<file path="config.mk">
export PLATFORM = ihp-sg13g2
export DESIGN_NAME = regfile_wb_arbiter
export DESIGN_NICKNAME = d
export VERILOG_FILES = /design/src/rtl/regfile_pkg.sv /design/src/rtl/wb_load_fifo.sv /design/src/rtl/regfile_wb_arbiter.sv
export SDC_FILE = /design/constraint.sdc
export NUM_CORES = 1
export LEC_CHECK = 0
export ABC_AREA = 1
export BUFFER_PORTS_ARGS = -buffer_cell sg13g2_buf_4
export CORE_ASPECT_RATIO = 0.6
export CORE_MARGIN = 24
export CORE_UTILIZATION = 25
export CTS_BUF_LIST = sg13g2_buf_2
export CTS_CLUSTER_SIZE = 5
export DETAILED_ROUTE_END_ITERATION = 10
export SLEW_MARGIN = 5
export SYNTH_ARGS = -nofsm -noshare
export SYNTH_HDL_FRONTEND = slang
export SYNTH_SLANG_ARGS = --single-unit
</file>
<file path="constraint.sdc">
create_clock -name clk -period 1.91 [get_ports clk]
set_clock_uncertainty 0.15 [all_clocks]
set_input_delay 0.382 -clock clk [delete_from_list [all_inputs] [get_ports clk]]
set_output_delay 0.382 -clock clk [all_outputs]
set_load 0.1 [all_outputs]
</file>
<file path="src/rtl/regfile_pkg.sv">
// Shared definitions for the register-file write-side front end.
// Provides register index / data widths, the r0 constant and the
// load-queue entry layout used by the top level and the load queue.
package regfile_pkg;

    localparam int REG_IDX_W = 5;
    localparam int DATA_W    = 32;
    localparam int NUM_REGS  = 1 << REG_IDX_W;

    localparam logic [REG_IDX_W-1:0] REG_ZERO = 5'd0;

    // One queued load result; live = 0 means it drains without a write.
    typedef struct packed {
        logic                 live;
        logic [REG_IDX_W-1:0] reg_idx;
        logic [DATA_W-1:0]    data;
    } wb_entry_t;

endpackage

</file>
<file path="src/rtl/wb_load_fifo.sv">
// Circular queue of load results with a per-entry live bit.
// Ports:
//   clk, rst      - clock, synchronous active-high reset
//   enq/enq_entry - push an entry (caller guarantees count != DEPTH)
//   deq           - pop the head (caller guarantees count != 0)
//   kill_en/kill_reg - clear live on every entry (stored or being pushed)
//                      whose register matches kill_reg
//   head          - entry at the read pointer
//   count         - number of occupied entries
//   pending_mask  - registered OR of one-hot(reg) over live entries
module wb_load_fifo
    import regfile_pkg::*;
#(
    parameter int DEPTH = 2
) (
    input  logic                    clk,
    input  logic                    rst,
    input  logic                    enq,
    input  wb_entry_t               enq_entry,
    input  logic                    deq,
    input  logic                    kill_en,
    input  logic [REG_IDX_W-1:0]    kill_reg,
    output wb_entry_t               head,
    output logic [$clog2(DEPTH):0]  count,
    output logic [NUM_REGS-1:0]     pending_mask
);

    localparam int PTR_W = $clog2(DEPTH);

    wb_entry_t          entries   [DEPTH];
    wb_entry_t          entries_n [DEPTH];
    logic [PTR_W-1:0]   wr_ptr, wr_ptr_n;
    logic [PTR_W-1:0]   rd_ptr, rd_ptr_n;
    logic [PTR_W:0]     count_n;
    logic [NUM_REGS-1:0] mask_n;

    assign head = entries[rd_ptr];

    always_comb begin
        entries_n = entries;
        wr_ptr_n  = wr_ptr;
        rd_ptr_n  = rd_ptr;
        mask_n    = '0;

        // Slots outside the occupied region always have live = 0, so the
        // kill compare can run over every slot without masking by pointers.
        if (kill_en) begin
            for (int i = 0; i < DEPTH; i++) begin
                if (entries[i].reg_idx == kill_reg) begin
                    entries_n[i].live = 1'b0;
                end
            end
        end

        if (deq) begin
            entries_n[rd_ptr].live = 1'b0;
            rd_ptr_n = rd_ptr + 1'b1;
        end

        // A load accepted alongside a matching ALU write counts as older.
        if (enq) begin
            entries_n[wr_ptr] = enq_entry;
            if (kill_en && (enq_entry.reg_idx == kill_reg)) begin
                entries_n[wr_ptr].live = 1'b0;
            end
            wr_ptr_n = wr_ptr + 1'b1;
        end

        for (int i = 0; i < DEPTH; i++) begin
            if (entries_n[i].live) begin
                mask_n[entries_n[i].reg_idx] = 1'b1;
            end
        end
    end

    assign count_n = count + (PTR_W+1)'(enq) - (PTR_W+1)'(deq);

    always_ff @(posedge clk) begin
        if (rst) begin
            wr_ptr       <= '0;
            rd_ptr       <= '0;
            count        <= '0;
            pending_mask <= '0;
            for (int i = 0; i < DEPTH; i++) begin
                entries[i].live <= 1'b0;
            end
        end else begin
            wr_ptr       <= wr_ptr_n;
            rd_ptr       <= rd_ptr_n;
            count        <= count_n;
            pending_mask <= mask_n;
            entries      <= entries_n;
        end
    end

endmodule

</file>
<file path="src/rtl/regfile_wb_arbiter.sv">
// Merges ALU results (never stall, absolute priority) and queued load
// results (valid/ready) onto the register file's single write port.
// Ports:
//   clk, rst                       - clock, synchronous active-high reset
//   alu_valid/alu_reg/alu_data     - ALU writeback, always accepted
//   mem_valid/mem_ready/mem_reg/mem_data - load writeback handshake
//   RegWrite/Write_Reg/Write_Bus   - registered register-file write port
//   pending_mask                   - registers targeted by live queued loads
module regfile_wb_arbiter
    import regfile_pkg::*;
#(
    parameter int DEPTH = 2
) (
    input  logic                  clk,
    input  logic                  rst,
    input  logic                  alu_valid,
    input  logic [REG_IDX_W-1:0]  alu_reg,
    input  logic [DATA_W-1:0]     alu_data,
    input  logic                  mem_valid,
    output logic                  mem_ready,
    input  logic [REG_IDX_W-1:0]  mem_reg,
    input  logic [DATA_W-1:0]     mem_data,
    output logic                  RegWrite,
    output logic [REG_IDX_W-1:0]  Write_Reg,
    output logic [DATA_W-1:0]     Write_Bus,
    output logic [NUM_REGS-1:0]   pending_mask
);

    logic                   mem_accept;
    logic                   alu_write;
    logic                   deq;
    wb_entry_t              enq_entry;
    wb_entry_t              head;
    logic [$clog2(DEPTH):0] count;

    // Ready comes from the registered count only: no pass-through when full.
    assign mem_ready  = (count != (($clog2(DEPTH)+1))'(DEPTH));
    assign mem_accept = mem_valid && mem_ready;
    assign alu_write  = alu_valid && (alu_reg != REG_ZERO);
    // Any ALU cycle, even to r0, owns the write port.
    assign deq        = !alu_valid && (count != '0);

    assign enq_entry.live    = (mem_reg != REG_ZERO);
    assign enq_entry.reg_idx = mem_reg;
    assign enq_entry.data    = mem_data;

    wb_load_fifo #(.DEPTH(DEPTH)) u_fifo (
        .clk          (clk),
        .rst          (rst),
        .enq          (mem_accept),
        .enq_entry    (enq_entry),
        .deq          (deq),
        .kill_en      (alu_write),
        .kill_reg     (alu_reg),
        .head         (head),
        .count        (count),
        .pending_mask (pending_mask)
    );

    always_ff @(posedge clk) begin
        if (rst) begin
            RegWrite  <= 1'b0;
            Write_Reg <= '0;
            Write_Bus <= '0;
        end else if (alu_valid) begin
            RegWrite <= alu_write;
            if (alu_write) begin
                Write_Reg <= alu_reg;
                Write_Bus <= alu_data;
            end
        end else if (deq) begin
            RegWrite <= head.live;
            if (head.live) begin
                Write_Reg <= head.reg_idx;
                Write_Bus <= head.data;
            end
        end else begin
            RegWrite <= 1'b0;
        end
    end

endmodule

</file>
==> flow_summary.ini, run 1 <==
[grt]
grt_usage_pct = 5.75
grt_pass1_wl_um = 52200
grt_pass1_vias = 7410
overflow = 0
antenna_found_initial = 0
grt_max_degree = 17

[cells_and_area]
design_area_sq_um = 18300
fin_cells = 1300
n_antenna_cell = 0
syn2layout_area_growth_pct = 34.3
nets = 1370
regArea_sq_um = 7350
final.fill_count = 3544
multi_input_area_sq_um = 5400
drive_above_1_share_pct = 19.1

[worst_hold_path]
holdPathStages = 3
hold_class = input port to register
min_from = mem_data[30]

[clocking]
clk_transition_reported_paths_ns = 0.07
cts_sinks = 150
clockBufferDepth = 3
clock_latency_ns = 0.44
post_cts.repair.setup_buffers = 0
cts_resized = 0
root_buffer = buf_2
cts_made_buffers = 49
htree_num_levels = 5
cts_tree = done

[worst_setup_path]
cp-end-kind = register
ff2ff_path_depth = 9
cp.required_ns = 2.03
r2r_start = u_fifo.count[1]
crit_path_start = u_fifo.count[1]
arrival_ns = 1.94
worstSetupPathType = register to register
critPathLaunchType = register
crit_fanout = 8

[drt]
vias_per_cell = 5.36
antenna_left = 0
metal2_length_um = 16800
metal4_length_um = 853
wl_metal3_um = 17800
drt-pass1-iter-count = 4
vias = 6965
drcViolationCount = 0
wire_per_inst_um = 27.3
drt_iter0_drc = 311
routed_wl_um = 35400

[place]
place.gp.congestion = 0.544
port_buffers = 148
dp_slack_ns = 0.0276
place_inst = 1204
place_area_sq_um = 17100
dp_hpwl_um = 29000

[die]
initial_core_util_pct = 25.5
taps = 0
die_area_sq_um = 79800
die_w_um = 349
core_sq_um = 53400
die_height_um = 229
rows = 47
ios = 149

[status]
status = complete, but fails checks
violations = fanout limit

[sta]
max_freq_ghz = 0.551
relSlewSlack_pct = 85.5
tns_ns = 0
fin_crit_ns = 1.81
worst_pin_slew_ns = 0.363
slew_violations = 0
final_hold_viol_count = 0
timing.hold.ws_ns = 0.0509
setup-violations-final = 0
setup_ws_ns = 0.0951
grt_setup_unrepaired = false
drv_fanout = 1
finalCritPeriodShare_pct = 95.0

[synthesis]
syn_area_sq_um = 13600
ys_seq_elements = 150
syn_avg_cell_area_sq_um = 15.7
ys_seq_area_share_pct = 54.1
yosysUniqueCellTypes = 24
synth_top_area_cell = dfrbpq_1
synth_cells = 863
synth_ff_type = dfrbpq_1
yosysWarnings = 1
yosysTopAreaCellShare_pct = 54.1
synthTopCellsByArea = dfrbpq_1, nand2_1, o21ai_1

[pwr]
power.density_nw_per_um2 = 434
p_leak_uw = 2.28
max-vdd-ir-drop_v = 0.00880

[run]
maxCapViolations = 0
==> routing by layer <==
metal,share of wire (%),GRT usage (%),up-vias
Metal3,50,10.8,134
Metal2,47,12.1,3142
Metal1,-,-,3684
Metal4,2.4,0.184,5
Metal5,0.10,0,-
==> logic make-up (layout without fill, tap and decap cells) <==
group	Yosys count	after routing	synth area share, %
AND/OR/NAND/NOR	348	348	21.2
flip-flops	150	150	54.1
other	1	150	0.0534
XOR/XNOR	16	16	1.71
multiplexers	20	20	2.67
buffers and inverters	116	404	6.09
AO/OA/AOI/OAI	212	212	14.2
==> critical path: stages (launching register included) <==
cell      delay [ns]
dfrbpq_1        0.24
nand2_2         0.11
nand2_2         0.08
nor2_2          0.09
buf_1           0.09
o21ai_1         0.30
inv_2           0.17
nor2_2          0.16
nand3_1         0.11
a21oi_1         0.16
==> synthesized netlist by cell type, drive strengths merged (6+ instances only) <==
cell type / count
a21oi: 105
buf: 58
dfrbpq: 150
inv: 58
mux2: 20
nand2: 160
nand2b: 34
nand3: 38
nand4: 32
nor2: 72
nor2b: 6
nor3: 6
o21ai: 107
xnor2: 7
xor2: 9
==> placed cells by master, fill, tap and decap left out, drive strengths merged <==
master         n
dlygate4sd3   37
o21ai        107
xor2           9
nand2b        34
tiehi        150
dfrbpq       150
mux2          20
nor2b          6
xnor2          7
nor3           6
nor2          72
nand4         32
nand3         38
buf          299
inv           68
nand2        160
a21oi        105
==> cell type report <==
class	count	area share (%)
Sequential cell	150	40.3
Clock inverter	10	0.298
Inverter	58	1.85
Multi-Input combinational cell	596	29.6
Timing Repair Buffer	287	19.6
Tie cell	150	5.96
Clock buffer	49	2.44
==> registers in the layout, summed over array words and instances (netlist names) <==
signal,flops
RegWrite,1
Write_Bus,32
Write_Reg,5
u_fifo.count,2
u_fifo.entries,76
u_fifo.pending_mask,32
u_fifo.rd_ptr,1
u_fifo.wr_ptr,1
==> power breakdown <==
part | switching (uW) | total, uW | internal, uW
registers | 179 | 4970 | 4790
logic | 1020 | 1620 | 603
clock network | 808 | 1330 | 522
==> worst paths after layout <==
| check | end | slack [ns] |
|---|---|---|
| setup reg to reg | u_fifo.pending_mask[25] | 0.1 |
| setup / recovery | u_fifo.pending_mask[25] | 0.1 |
| hold / removal | u_fifo.entries[68] | 0.05 |
| hold reg to reg | u_fifo.entries[28] | 0.14 |
==> per-stage QoR <==
step                      utilization [%]  total power, uW
final                                34.2             7920
after global routing                 34.2             8260
after CTS                            33.8             7920
after detailed placement             32.1             6600
after global placement               32.1             6570
after floorplan                         -             6030
==> what timing repair did <==
item / in CTS / in global routing
endpoints found under the setup margin: 0 / 0
endpoints found under the hold margin: 41 / 21
hold buffers: 24 / 13
(Power assumes the default switching activity.)
==> inputs of run 2 (changes only) <==
==> constraint.sdc (replaced) <==
create_clock -name clk -period 2.1 [get_ports clk]
set_clock_uncertainty 0.15 [all_clocks]
set_input_delay 0.42 -clock clk [delete_from_list [all_inputs] [get_ports clk]]
set_output_delay 0.42 -clock clk [all_outputs]
set_load 0.1 [all_outputs]
==> run 2 against run 1 <==
Net effect: the flow still finishes with violations (fanout limit); count of clock-buffer cells in the layout did not move; die area unchanged; sequential share of layout area rose by 0.52 points; cell area shrank 1.3%; worst setup slack improved by 0.18 ns; non-clock buffer count fell by 21; register-to-register slack better by 0.18 ns; hold slack improved by 0.011 ns; critical path depth is 2 higher; largest power group unchanged; highest routed layer unchanged.
==> flow_summary.ini, run 2 (synthesis results as in run 1) <==
[sta]
setup_ws_ns = 0.277
final_hold_viol_count = 0
slew_violations = 0
fin_crit_ns = 1.82
max_freq_ghz = 0.549
tns_ns = 0
relSlewSlack_pct = 84.6
setup-violations-final = 0
worst_pin_slew_ns = 0.386
drv_fanout = 1
grt_setup_unrepaired = false
finalCritPeriodShare_pct = 86.8

[pwr]
seq_power_share_pct = 63.0
p_clk_share_pct = 17.0
netSwitchingPower_uw = 1810
swShare_pct = 25.3
internal_power_uw = 5350
combPwrFrac_pct = 19.9
p_leak_uw = 2.30
max-vdd-ir-drop_v = 0.00650
power.density_nw_per_um2 = 398

[grt]
grt_util_metal3_pct = 10.8
overflow = 0
metal4_usage_pct = 0
grt-busiest-layer = Metal2
gr-usage-metal2_pct = 12.3
grt_pass1_wl_um = 51900
antenna_found_initial = 0
grt_max_degree = 17
grt_pass1_vias = 7213
grt_usage_pct = 5.74

[worst_setup_path]
max_stage_delay_ns = 0.23
cp.required_ns = 2.23
arrival_ns = 1.95
cp-end-kind = register
critPathLaunchType = register
path_cells = inv_2 -> nand2_2 -> nand2_2 -> nor2_2 -> buf_1 -> nand2_1 -> o21ai_1 -> nand2_1 -> nor2_1 -> nand3_1 -> a21oi_1
crit_fanout = 7
slowest_stage = dfrbpq_1
worstSetupPathType = register to register

[cells_and_area]
final.fill_count = 3507
nets = 1349
largest_register_ffs = 76
drive_above_1_share_pct = 18.9
top_regs = u_fifo.entries: 76 flops, Write_Bus: 32 flops, u_fifo.pending_mask: 32 flops
n_antenna_cell = 0
mostFrequentLayoutCells = nand2_1, dfrbpq_1, tiehi, buf_4, o21ai_1
regMostFlops = u_fifo.entries
syn2layout_area_growth_pct = 32.6
final_common_cell = nand2_1

[place]
dp_hpwl_um = 28900
port_buffers = 148
place.gp.congestion = 0.525
dp_slack_ns = 0.131

[clocking]
cts_tree = done
cts_sinks = 150
clockBufferDepth = 3
clock_latency_ns = 0.45
htree_num_levels = 5
cts_resized = 0
post_cts.repair.setup_buffers = 0
clk_transition_reported_paths_ns = 0.07
cts_made_buffers = 49
root_buffer = buf_2

[drt]
vias = 6821
drt-pass1-iter-count = 4
drt_iter0_drc = 209
routed_wl_um = 35200
wire_per_inst_um = 27.6
vias_per_cell = 5.33
drcViolationCount = 0
antenna_left = 0

[die]
core_sq_um = 53400
die_height_um = 229
rows = 47
die_area_sq_um = 79800
die_w_um = 349
initial_core_util_pct = 25.5
ios = 149
taps = 0

[worst_hold_path]
hold_class = input port to register

[status]
status = complete, but fails checks
violations = fanout limit

[run]
maxCapViolations = 0
-- run 2: critical path, delay by kind of cell (launching register included) --
kind,cells,cell delay (ns)
AO/OA/AOI/OAI,2,0.24
buffers and inverters,2,0.22
flip-flops,1,0.23
AND/OR/NAND/NOR,7,0.80
-- run 2: per-stage QoR --
step / hold slack (ns) / utilization [%] / cell area [sq um] / instances / total power (uW)
after floorplan: 0.116 / - / 14700 / 1012 / 5480
after global placement: 0.126 / 31.9 / 17000 / 1189 / 5940
after detailed placement: 0.129 / 31.9 / 17000 / 1189 / 5970
final: 0.0616 / 33.8 / 18000 / 1279 / 7170
after global routing: 0.00942 / 33.8 / 18000 / 1279 / 7500
after CTS: 0.000425 / 32.9 / 17600 / 1251 / 7160
-- run 2: area by class of cell --
class	count	area [sq um]	share of cell area (%)
clock buffer	49	445	2.47
clock inverter	10	54.4	0.302
inverter	58	337	1.87
multi-input combinational	596	5400	30.0
sequential	150	7350	40.8
tie	150	1090	6.04
timing repair buffer	266	3340	18.6
-- run 2: layer usage --
layer / part of all wire [%] / up-vias / wire (um)
Metal3: 50 / 94 / 17700
Metal2: 49 / 3074 / 17100
Metal1: - / 3649 / -
Metal5: 0.13 / - / 45
Metal4: 1.2 / 4 / 422
-- run 2: path summary, 6_finish.rpt --
kind,cells after the start,startpoint,end,slack (ns)
worst max-delay path,11,u_fifo.count[0],u_fifo.pending_mask[5],0.28
worst min-delay path,3,mem_data[25],u_fifo.entries[25],0.06
worst max register to register,11,u_fifo.count[0],u_fifo.pending_mask[5],0.28
worst min register to register,2,u_fifo.entries[24],u_fifo.entries[24],0.14
-- run 2: timing repair --
action | CTS | global route
hold buffers | 3 | 28
endpoints found under the setup margin | 0 | 0
hold endpoints to repair | 6 | 54
-- run 2: power by group through the flow --
stage / Combinational [uW] / Sequential, uW / Clock, uW
final: 1430 / 4520 / 1220
after global routing: 1560 / 4540 / 1390
after CTS: 1400 / 4520 / 1240
after detailed placement: 1390 / 4590 / 0
after global placement: 1360 / 4580 / 0
after floorplan: 722 / 4760 / 0
==> inputs of run 3 (changes only) <==
--- a/config.mk
+++ b/config.mk
@@ -13,6 +13,7 @@
 export CTS_BUF_LIST = sg13g2_buf_2
 export CTS_CLUSTER_SIZE = 5
 export DETAILED_ROUTE_END_ITERATION = 10
+export PLACE_DENSITY_LB_ADDON = 0.2
 export SLEW_MARGIN = 5
 export SYNTH_ARGS = -nofsm -noshare
 export SYNTH_HDL_FRONTEND = slang
==> run 3 against run 2 <==
Net effect: the flow still finishes with violations (fanout limit); global-route usage grew 0.21 points; total power grew 0.21%; worst setup slack gained 0.033 ns; cell area grew 0.56%; via count shrank 1.6%; wire length grew 3.1%; largest cell class unchanged; maximum frequency grew 1.9%; sequential share of layout area shrank 0.23 points; clock power is essentially flat.
==> flow_summary.ini, run 3 (synthesis results as in run 1) <==
[status]
status = complete, but fails checks
violations = fanout limit

[sta]
setup-violations-final = 0
timing.hold.ws_ns = 0.0875
tns_ns = 0
setup_ws_ns = 0.310
fin_crit_ns = 1.79
relSlewSlack_pct = 87.7
grt_setup_unrepaired = false
worst_pin_slew_ns = 0.308
max_freq_ghz = 0.559
drv_fanout = 1
slew_violations = 0
finalCritPeriodShare_pct = 85.2
final_hold_viol_count = 0

[cells_and_area]
final_util_pct = 33.9
largest_register_ffs = 76
mostFrequentLayoutCells = nand2_1, buf_4, dfrbpq_1, tiehi, o21ai_1
top_regs = u_fifo.entries: 76 flops, Write_Bus: 32 flops, u_fifo.pending_mask: 32 flops
syn2layout_area_growth_pct = 33.4
regMostFlops = u_fifo.entries
n_antenna_cell = 0
drive_above_1_share_pct = 18.6
final_common_cell = nand2_1
nets = 1361

[clocking]
cts_sinks = 150
cts_made_buffers = 49
cts-hold-fix-buffers = 22
post_cts.repair.setup_buffers = 0
clk_transition_reported_paths_ns = 0.07
htree_num_levels = 5
clock_latency_ns = 0.45
cts_tree = done
root_buffer = buf_2
cts_resized = 0
clockBufferDepth = 3

[grt]
grt_usage_pct = 5.96
grt_max_degree = 17
overflow = 0
antenna_found_initial = 0
grt_pass1_vias = 7306
grt_pass1_wl_um = 52600

[worst_setup_path]
max_stage_delay_ns = 0.22
r2r_start = u_fifo.count[0]
rrSetupSlack_ns = 0.31
timing.rr.end = u_fifo.pending_mask[4]
path_common_cell = nand2_2
cp.required_ns = 2.24
cp-end-kind = register
path_cells = inv_2 -> nand2_2 -> nand2_2 -> nor2b_2 -> buf_2 -> nand2_2 -> o21ai_1 -> inv_2 -> nor2_2 -> nand4_1 -> a21oi_1
worstSetupPathType = register to register
critPathLaunchType = register
ff2ff_path_depth = 11
path_buf_inv = 3
slowest_stage = dfrbpq_1
worst_path_dominant_cell_family = simple AND/OR/NAND/NOR gates
arrival_ns = 1.93
crit_fanout = 8

[place]
place.gp.congestion = 0.516
port_buffers = 148
dp_slack_ns = 0.124
dp_hpwl_um = 29700

[drt]
antenna_left = 0
drt-pass1-iter-count = 5
vias = 6714
vias_per_cell = 5.20
wl_metal3_um = 19200
metal2_length_um = 16900
drt_iter0_drc = 223
routed_wl_um = 36300
metal4_length_um = 191
wire_per_inst_um = 28.1
drcViolationCount = 0

[pwr]
total_power_uw = 7180
p_leak_uw = 2.28
max-vdd-ir-drop_v = 0.00487
power.density_nw_per_um2 = 396

[run]
maxCapViolations = 0

[die]
taps = 0
die_height_um = 229
die_w_um = 349
ios = 149
die_area_sq_um = 79800
core_sq_um = 53400
initial_core_util_pct = 25.5
rows = 47

[worst_hold_path]
hold_end = Write_Bus[20]
holdPathStages = 5
min_from = alu_data[20]
hold_class = input port to register
run 3: per-layer routing:
layer,part of all wire [%],vias up,GRT usage (%)
Metal1,-,3672,-
Metal2,46,2982,12.0
Metal3,53,54,11.8
Metal4,0.53,6,0
Metal5,0.12,-,0
run 3: layout make-up:
class	instances	area, sq um
Clock buffer	49	445
Clock inverter	10	54.4
Fill cell	3550	35300
Inverter	58	337
Multi-Input combinational cell	596	5400
Sequential cell	150	7350
Tie cell	150	1090
Timing Repair Buffer	278	3450
run 3: tightest hold or removal path, stage by stage:
cell	delay, ns
buf_4	0.06
nand2_1	0.04
a21oi_1	0.07
a21oi_1	0.05
nor2_1	0.03
run 3: where the power goes:
group          switching [uW]  internal [uW]  total, uW
Clock                     731            475       1210
Sequential                169           4360       4530
Combinational             920            528       1450
run 3: metrics by stage:
| stage | cells | instance area, sq um |
|---|---|---|
| finish | 1291 | 18100 |
| global route | 1291 | 18100 |
| CTS | 1279 | 17900 |
| detailed placement | 1198 | 17100 |
| global placement | 1198 | 17100 |
| floorplan | 1012 | 14700 |
run 3: how the worst max path moves through the flow:
stage	from	end	slack (ns)	depth (start not counted)
floorplan	u_fifo.count[1]	u_fifo.pending_mask[24]	0.49	9
global placement	mem_valid	u_fifo.pending_mask[4]	0.13	10
detailed placement	mem_valid	u_fifo.pending_mask[4]	0.12	10
CTS	u_fifo.count[0]	u_fifo.pending_mask[4]	0.29	11
global route	u_fifo.count[0]	u_fifo.pending_mask[4]	0.13	11
finish	u_fifo.count[0]	u_fifo.pending_mask[4]	0.31	11
